## config.mk

```make
export PLATFORM = ihp-sg13g2
export DESIGN_NAME = armleocpu_mul_sequencer
export DESIGN_NICKNAME = d
export VERILOG_FILES = /design/src/rtl/armleocpu_mul_sequencer.sv
export SDC_FILE = /design/constraint.sdc
export NUM_CORES = 1
export LEC_CHECK = 0
export CAP_MARGIN = 20
export CORE_ASPECT_RATIO = 1.75
export CORE_MARGIN = 20
export CORE_UTILIZATION = 65
export DETAILED_ROUTE_END_ITERATION = 10
export DONT_BUFFER_PORTS = 1
export GPL_ROUTABILITY_DRIVEN = 0
export MAX_ROUTING_LAYER = Metal4
export PLACE_DENSITY = 0.91
export SLEW_MARGIN = 20
export SYNTH_ARGS = -nofsm -noshare
export SYNTH_HDL_FRONTEND = slang
export SYNTH_SLANG_ARGS = --single-unit
```

## constraint.sdc

```tcl
create_clock -name clk -period 3.75 [get_ports clk]
set_input_delay 0.1875 -clock clk [delete_from_list [all_inputs] [get_ports clk]]
set_output_delay 0.1875 -clock clk [all_outputs]
set_load 0.03 [all_outputs]
```

## src/rtl/armleocpu_mul_sequencer.sv

```systemverilog
// Sequencer for the shared 32x32->64 unsigned multiplier implementing RV32M MUL/MULH/MULHSU/MULHU.
// Converts signed operands to magnitudes, issues a start pulse, re-applies the sign and returns one half.
module armleocpu_mul_sequencer #(
  parameter int unsigned TIMEOUT_CYCLES = 64
) (
  input  logic        clk,
  input  logic        rst,
  input  logic        req_valid,
  output logic        req_ready,
  input  logic [1:0]  req_op,
  input  logic [31:0] req_rs1,
  input  logic [31:0] req_rs2,
  input  logic        kill,
  output logic        rsp_valid,
  output logic [31:0] rsp_data,
  output logic        rsp_error,
  output logic        mul_valid,
  output logic [31:0] mul_factor0,
  output logic [31:0] mul_factor1,
  input  logic        mul_ready,
  input  logic [63:0] mul_result
);

  localparam int unsigned CNT_W = (TIMEOUT_CYCLES > 0) ? $clog2(TIMEOUT_CYCLES + 1) : 1;

  localparam logic [1:0] OP_MUL    = 2'b00;
  localparam logic [1:0] OP_MULH   = 2'b01;
  localparam logic [1:0] OP_MULHSU = 2'b10;

  typedef enum logic [2:0] {
    S_IDLE,
    S_ISSUE,
    S_WAIT,
    S_RESP,
    S_DRAIN
  } state_t;

  state_t           state;
  logic             neg;
  logic             is_lo;
  logic [CNT_W-1:0] counter;

  logic             rs1_signed;
  logic             rs2_signed;
  logic [31:0]      rs1_mag;
  logic [31:0]      rs2_mag;
  logic [63:0]      prod;
  logic [CNT_W-1:0] cnt_inc;
  logic             timeout;

  // Operand conditioning; |0x80000000| wraps to itself and is then treated as unsigned.
  assign rs1_signed = (req_op == OP_MULH) || (req_op == OP_MULHSU);
  assign rs2_signed = (req_op == OP_MULH);
  assign rs1_mag    = (rs1_signed && req_rs1[31]) ? (~req_rs1 + 32'd1) : req_rs1;
  assign rs2_mag    = (rs2_signed && req_rs2[31]) ? (~req_rs2 + 32'd1) : req_rs2;

  assign prod    = neg ? (~mul_result + 64'd1) : mul_result;
  assign cnt_inc = counter + CNT_W'(1);
  assign timeout = (TIMEOUT_CYCLES != 0) && (cnt_inc == CNT_W'(TIMEOUT_CYCLES));

  always_ff @(posedge clk) begin
    if (rst) begin
      state       <= S_IDLE;
      req_ready   <= 1'b1;
      rsp_valid   <= 1'b0;
      rsp_data    <= 32'd0;
      rsp_error   <= 1'b0;
      mul_valid   <= 1'b0;
      mul_factor0 <= 32'd0;
      mul_factor1 <= 32'd0;
      neg         <= 1'b0;
      is_lo       <= 1'b0;
      counter     <= '0;
    end else begin
      mul_valid <= 1'b0;
      rsp_valid <= 1'b0;
      rsp_error <= 1'b0;
      case (state)
        S_IDLE: begin
          if (req_valid && !kill) begin
            mul_factor0 <= rs1_mag;
            mul_factor1 <= rs2_mag;
            neg         <= (rs1_signed & req_rs1[31]) ^ (rs2_signed & req_rs2[31]);
            is_lo       <= (req_op == OP_MUL);
            mul_valid   <= 1'b1;
            req_ready   <= 1'b0;
            state       <= S_ISSUE;
          end
        end
        S_ISSUE: begin
          counter <= '0;
          if (kill) begin
            req_ready <= 1'b1;
            state     <= S_IDLE;
          end else begin
            state <= S_WAIT;
          end
        end
        S_WAIT: begin
          counter <= cnt_inc;
          if (mul_ready && kill) begin
            req_ready <= 1'b1;
            state     <= S_IDLE;
          end else if (mul_ready) begin
            rsp_valid <= 1'b1;
            rsp_data  <= is_lo ? prod[31:0] : prod[63:32];
            state     <= S_RESP;
          end else if (kill) begin
            state <= S_DRAIN;
          end else if (timeout) begin
            rsp_valid <= 1'b1;
            rsp_error <= 1'b1;
            rsp_data  <= 32'd0;
            state     <= S_RESP;
          end
        end
        S_RESP: begin
          req_ready <= 1'b1;
          state     <= S_IDLE;
        end
        S_DRAIN: begin
          // Swallow the in-flight multiplier result; watchdog exits silently.
          counter <= cnt_inc;
          if (mul_ready || timeout) begin
            req_ready <= 1'b1;
            state     <= S_IDLE;
          end
        end
        default: begin
          req_ready <= 1'b1;
          state     <= S_IDLE;
        end
      endcase
    end
  end

endmodule

```

==> out/qor.csv, run 1 <==
stage,metric,value,unit
run_status,run status,finished with violations,
run_status,failing checks,fanout limit,
route,Detailed Route Iter0 Violations,645,
worst_hold_path,Hold Path Class,in -> reg,
setup_path,arrival time at the worst endpoint,1.99,ns
cells_and_area,Layout Area Growth over Synthesis,10.81,%
place,placed insts,1125,
cts,CTS tree,done,
timing,"Setup violations, final",0,
cts,"Reg clk slew, reported paths",0.03,ns
die,I/O pin total,235,
cells_and_area,fillcell total,1018,
power_and_ir_drop,Static Leak,0.4320,µW
die,DIE HEIGHT,236.2,µm
timing,final critical-path share of the clock period,0.4839,
setup_path,peak fanout along the critical path,8,
timing,normalized max-slew margin,0.8260,
route,number of iterations in the first detailed-routing pass,7,
yosys,cell types occupying the most area after synthesis,"sg13g2_dfrbpq_1, sg13g2_o21ai_1, sg13g2_nor2_1, sg13g2_xnor2_1, sg13g2_a21oi_1",
route,average via count per standard cell,6.845,
timing,clk_skew,0.005382,ns
route,count of unresolved DRC violations after routing,0,
global_routing,first-pass GRT wire length,54.35,mm
timing,Sum Neg Setup Slack,0,ns
cells_and_area,ratio of cells with drive above 1 in the final layout,0.02513,
setup_path,CP Class,reg -> reg,
timing,maximum achievable frequency,0.5510,GHz
global_routing,vias in the first global route,7272,
route,number of vias in the routed layout,7899,
global_routing,total congestion overflow,0,
cts,hold buffer count at CTS,7,
yosys,number of instances in the synthesized netlist,1029,
setup_path,Required @ worst endpoint,3.92,ns
die,Placeable Area,21560,µm²
global_routing,global router's overall resource usage,0.1907,
cts,Resized cells post-CTS,0,
power_and_ir_drop,power density normalized to cell area,188.6,nW/µm²
run,max-capacitance violation count,0,
timing,slew at the pin with the worst max-slew slack,0.4362,ns
yosys,Post-Syn Area per Cell,13.90,µm²
timing,Final Hold Violating Endpoints,0,
timing,RSZ-0062 raised after global routing,no,
global_routing,initial antenna violation count,0,
place,number of buffer cells added on primary ports,0,
cells_and_area,number of cells in the finished layout apart from fillers,1154,
yosys,Most used DFF post-synth,sg13g2_dfrbpq_1,
die,initial core utilization,0.6633,
cts,CTS Root Cell,sg13g2_buf_8,
cts,H-Tree Level Count,4,
yosys,Yosys Warn Count,1,
die,number of cell rows,51,
cts,setup repair bufs after CTS,0,
place,HPWL reported at the end of detailed placement,29.54,mm
cells_and_area,FF/Latch Area,5487,µm²
cts,Longest Clk Path Bufs,2,
global_routing,maximum number of pins on one net before global-route repair,25,
timing,max-slew violation total from the final report,0,
cells_and_area,footprint of the multi-input gates,7980,µm²
route,Antenna Violating Nets Remaining,0,
die,Die ar.,35940,µm²
yosys,synthesized cell area,14300,µm²
yosys,part of the Yosys area used for sequential elements,0.3837,
route,detailed-route wire length per cell,31.59,µm
setup_path,Critical Path End Type,register,
route,overall routed net length,36.45,mm
die,Tapcells,0,
yosys,cell accounting for the most synthesized area,sg13g2_dfrbpq_1,
yosys,distinct cell type count of the synthesized netlist,32,
timing,number of max-fanout violations in the final report,1,
cts,source-to-sink clock delay at the later pin of the worst-skew pair,0.30,ns
cts,number of clock sinks,112,
cts,clock buffers created by TritonCTS,17,
timing,Final min period,1.815,ns
die,width of the die,152.1,µm
setup_path,Critical Path Start Type,register,
cells_and_area,post-layout net count,1291,
yosys,area share of the largest cell type after synthesis,0.3837,
cells_and_area,antenna fix cells,0,
power_and_ir_drop,maximum VDD drop,0.002595,V
yosys,post-synthesis sequential element count,112,
[layout make-up]
cell class | count | share of cell area
Timing Repair Buffer | 80 | 0.04065
Multi-Input combinational cell | 801 | 0.5035
Inverter | 32 | 0.01099
Clock buffer | 17 | 0.04729
Tie cell | 112 | 0.05129
Sequential cell | 112 | 0.3462
[per-stage QoR]
stage | cell area (µm²) | power [µW] | setup slack, ns | utilization | hold slack [ns]
2_1_floorplan | 15110 | 1951 | 2.087 | - | 0.2618
3_3_place_gp | 14950 | 1999 | 1.786 | 0.6933 | 0.2551
3_5_place_dp | 14950 | 2005 | 1.767 | 0.6933 | 0.2558
4_1_cts | 15810 | 2993 | 1.948 | 0.7333 | 0.006589
5_1_grt | 15850 | 3075 | 1.763 | 0.7350 | 0.006193
6_report | 15850 | 2989 | 1.935 | 0.7350 | 0.01992
[flip-flops by register name, summed over array words and instances (netlist names)]
register     count
rsp_error        1
neg              1
counter          7
req_ready        1
rsp_data        32
mul_factor0     32
state            3
mul_factor1     32
mul_valid        1
is_lo            1
rsp_valid        1
[placed cells by master (no fill, tap or decap), types with 18 or more instances in the layout]
cell type,synthesis,routed
sg13g2_a21oi_1,79,79
sg13g2_tiehi,1,112
sg13g2_xnor2_1,57,57
sg13g2_buf_1,72,73
sg13g2_xor2_1,33,33
sg13g2_nor3_1,68,68
sg13g2_dfrbpq_1,112,112
sg13g2_inv_1,32,32
sg13g2_and2_1,22,22
sg13g2_or2_1,27,27
sg13g2_o21ai_1,132,132
sg13g2_nand3_1,26,26
sg13g2_nor2_1,145,145
sg13g2_a221oi_1,18,18
sg13g2_a22oi_1,24,24
sg13g2_nand2_1,60,60
[cells by family (layout without fill, tap and decap cells)]
group | Yosys count | count (layout) | synth area share
other cells | 1 | 112 | 0.0005075
mux | 14 | 14 | 0.01776
flops | 112 | 112 | 0.3837
xor+xnor | 90 | 90 | 0.09135
compound gates | 261 | 261 | 0.1774
simple gates | 436 | 436 | 0.2714
buf+inv | 115 | 129 | 0.05786
[Yosys cell counts, types with 2 or more instances]
cell type / count
sg13g2_a21o_1: 8
sg13g2_a21oi_1: 79
sg13g2_a221oi_1: 18
sg13g2_a22oi_1: 24
sg13g2_and2_1: 22
sg13g2_and3_1: 2
sg13g2_buf_1: 72
sg13g2_buf_2: 7
sg13g2_buf_4: 3
sg13g2_dfrbpq_1: 112
sg13g2_inv_1: 32
sg13g2_mux2_1: 14
sg13g2_nand2_1: 60
sg13g2_nand2_2: 2
sg13g2_nand2b_1: 9
sg13g2_nand3_1: 26
sg13g2_nand4_1: 14
sg13g2_nor2_1: 145
sg13g2_nor2b_1: 10
sg13g2_nor3_1: 68
sg13g2_nor3_2: 4
sg13g2_nor4_1: 13
sg13g2_nor4_2: 6
sg13g2_o21ai_1: 132
sg13g2_or2_1: 27
sg13g2_or3_1: 10
sg13g2_or4_1: 17
sg13g2_xnor2_1: 57
sg13g2_xor2_1: 33
[final timing paths]
kind	from	endpoint	slack, ns	depth (start not counted)
setup / recovery	counter[0]	rsp_data[8]	1.94	8
hold / removal	rst	counter[6]	0.02	2
setup reg to reg	counter[0]	rsp_data[8]	1.94	8
hold reg to reg	counter[5]	counter[5]	0.30	2
[power by group]
group	switching (µW)	internal, µW	total [µW]
clock	343	639	982
sequential	77.0	1680	1760
combinational	151	97.2	248
[layer usage]
metal | part of all wire | GRT usage | wire length, µm
Metal4 | 0.091 | 0.01522 | 3300
Metal5 | 0 | - | 0
Metal3 | 0.44 | 0.2003 | 16070
Metal2 | 0.47 | 0.3532 | 17080
[critical path: stages (launching register included)]
cell and delay (ns):
sg13g2_dfrbpq_1 0.24, sg13g2_nand2_1 0.17, sg13g2_nor3_1 0.21, sg13g2_o21ai_1 0.26, sg13g2_and2_1 0.22, sg13g2_buf_1 0.20, sg13g2_buf_1 0.18, sg13g2_a22oi_1 0.13
sg13g2_o21ai_1 0.07
No activity file was read; power rests on OpenSTA's default activity.
==> inputs of run 2 (changes only) <==
CORE_UTILIZATION = 58   (was 65)
PLACE_DENSITY = 0.86   (was 0.91)
clock period = 1.6 ns   (was 3.75 ns; I/O delays follow)
==> run 2 against run 1 <==
Net effect: the flow still finishes with violations (fanout limit); clock skew increased by 0.0016 ns; critical path depth rose by 2; global-route usage is 0.97 points higher; sequential power rose by 130%; clock power increased by 140%; first-iteration DRC count rose by 50%; sequential share of layout area shrank 3.7 points; sequential cell count unchanged; cell count increased by 12%; setup slack got worse by 1.9 ns; total power increased by 140%; utilization is 0.11 points higher; critical path type is now in -> reg; largest cell class unchanged; largest power group unchanged.
==> out/qor.csv, run 2 (same netlist as run 1, synthesis figures left out) <==
stage,metric,value,unit,change
global_routing,maximum number of pins on one net before global-route repair,40,,+60%
die,DIE HEIGHT,247.7,µm,+4.9%
timing,max-slew violation total from the final report,0,,unchanged
die,I/O pin total,235,,unchanged
die,number of cell rows,54,,+5.9%
setup_path,peak fanout along the critical path,7,,-1
route,count of unresolved DRC violations after routing,0,,unchanged
timing,final critical-path share of the clock period,0.9752,,
route,detailed-route wire length per cell,33.77,µm,+6.9%
route,number of iterations in the first detailed-routing pass,5,,-2
cells_and_area,antenna fix cells,0,,unchanged
global_routing,global router's overall resource usage,0.2004,,+0.009701
worst_hold_path,Hold Path Class,in -> reg,,
cells_and_area,most used cells in the layout excluding fill and tap cells,"sg13g2_nor2_1, sg13g2_o21ai_1, sg13g2_dfrbpq_1, sg13g2_tiehi, sg13g2_dlygate4sd3_1",,
timing,Sum Neg Setup Slack,0,ns,unchanged
timing,clk_skew,0.007009,ns,+0.001627 ns
cts,H-Tree Level Count,4,,unchanged
timing,Final Hold Violating Endpoints,0,,unchanged
setup_path,CP max-delay cell,sg13g2_dlygate4sd3_1,,
setup_path,worst-path cell chain,nor4_1 > nand3_1 > buf_1 > or4_1 > buf_1 > o21ai_1 > nor2_1 > a21oi_1 > dlygate4sd3_1 > o21ai_1,,
power_and_ir_drop,power density normalized to cell area,408.6,nW/µm²,+120%
global_routing,total congestion overflow,0,,unchanged
run_status,run status,finished with violations,,
cts,CTS tree,done,,
cells_and_area,fillcell total,1018,,unchanged
place,HPWL reported at the end of detailed placement,30.70,mm,+3.9%
cts,source-to-sink clock delay at the later pin of the worst-skew pair,0.30,ns,about the same
power_and_ir_drop,maximum VDD drop,0.01011,V,+290%
run,max-capacitance violation count,0,,unchanged
route,Metal4 Routed Length,5.315,mm,+61%
cts,clock buffers created by TritonCTS,17,,unchanged
timing,"Setup violations, final",0,,unchanged
setup_path,critical path's largest stage delay,0.38,ns,+0.12 ns
setup_path,CP Class,in -> reg,,
route,average via count per standard cell,7.041,,+2.9%
timing,number of max-fanout violations in the final report,1,,unchanged
setup_path,Critical Path End Type,register,,
die,initial core utilization,0.5933,,-0.06996
cells_and_area,ratio of cells with drive above 1 in the final layout,0.03721,,+0.01208
cells_and_area,"leading cell type in the layout, fill and taps excluded",sg13g2_nor2_1,,
die,Tapcells,0,,unchanged
die,width of the die,158.7,µm,+4.3%
setup_path,Critical Path Start Type,primary input,,
die,Die ar.,39310,µm²,+9.4%
cts,"Reg clk slew, reported paths",0.03,ns,about the same
timing,slew at the pin with the worst max-slew slack,0.3294,ns,-0.1069 ns
route,length of routed wiring on Metal2,19.13,mm,+12%
route,Antenna Violating Nets Remaining,0,,unchanged
setup_path,Required @ worst endpoint,1.77,ns,-2.15 ns
place,number of buffer cells added on primary ports,0,,unchanged
timing,normalized max-slew margin,0.8686,,+0.04262
global_routing,initial antenna violation count,0,,unchanged
timing,Final min period,1.560,ns,
timing,maximum achievable frequency,0.6409,GHz,
global_routing,vias in the first global route,8225,,+13%
cts,CTS Root Cell,sg13g2_buf_8,,
die,Placeable Area,24100,µm²,+12%
setup_path,arrival time at the worst endpoint,1.73,ns,-0.26 ns
power_and_ir_drop,Static Leak,0.5264,µW,+22%
cells_and_area,biggest registers after layout,"mul_factor0 (32), mul_factor1 (32), rsp_data (32)",,
global_routing,first-pass GRT wire length,63.17,mm,+16%
route,overall routed net length,43.57,mm,+20%
cts,number of clock sinks,112,,unchanged
route,Detailed Route Iter0 Violations,965,,+50%
cts,Longest Clk Path Bufs,2,,unchanged
cells_and_area,Layout Area Growth over Synthesis,24.07,%,
timing,worst hold margin,0.0008585,ns,-0.01907 ns
route,Detail Route Metal3 WL,19.12,mm,+19%
run_status,failing checks,fanout limit,,
cells_and_area,post-layout net count,1427,,+11%
timing,RSZ-0062 raised after global routing,no,,
route,number of vias in the routed layout,9083,,+15%
## run 2: timing repair
item                                   CTS  global route
setup endpoints to repair                0             8
hold buffers                            99             1
resized for setup                        0             1
setup buffers                            0             3
endpoints found under the hold margin  102             1
## run 2: layout make-up
type                            instances  area (µm²)  area share
Inverter                               32       174.2    0.009817
Sequential cell                       112        5487      0.3092
Clock buffer                           17       749.3     0.04223
Tie cell                              112       812.9     0.04581
Timing Repair Buffer                  216        2533      0.1428
Multi-Input combinational cell        801        7987      0.4501
## run 2: routing by layer
metal,up-vias,GRT usage,part of all wire
Metal5,-,-,0
Metal4,0,0.01659,0.12
Metal3,838,0.2161,0.44
Metal2,4164,0.3635,0.44
Metal1,4081,-,-
## run 2: worst paths after layout
kind	start	endpoint	slack, ns	cells after the start
setup reg to reg	state[0]	rsp_data[28]	0.13	9
hold / removal	mul_ready	rsp_data[3]	0.0009	4
setup / recovery	mul_result[13]	rsp_data[1]	0.04	10
hold reg to reg	counter[5]	counter[5]	0.29	2
## run 2: through the flow
stage | area, µm² | setup WS, ns | util | cells | total power (µW)
after floorplan | 15110 | 0.04421 | - | 1140 | 4572
after global placement | 15280 | 0.06275 | 0.6340 | 1164 | 4704
after detailed placement | 15280 | 0.02638 | 0.6340 | 1164 | 4718
after CTS | 17650 | 0.06706 | 0.7322 | 1280 | 7212
after global routing | 17740 | 0.006823 | 0.7361 | 1290 | 7430
final | 17740 | 0.03965 | 0.7361 | 1290 | 7251
## run 2: power by group
group | total, µW | internal (µW) | switching, µW
clock | 2330 | 1500 | 832
combinational | 791 | 362 | 429
sequential | 4130 | 3940 | 189
## run 2: worst max-delay path, delay by kind of cell
family                 cells  cell delay, ns
buffers and inverters      3            0.66
and+or+nand+nor            4            0.75
AOI/OAI and AO/OA          3            0.24
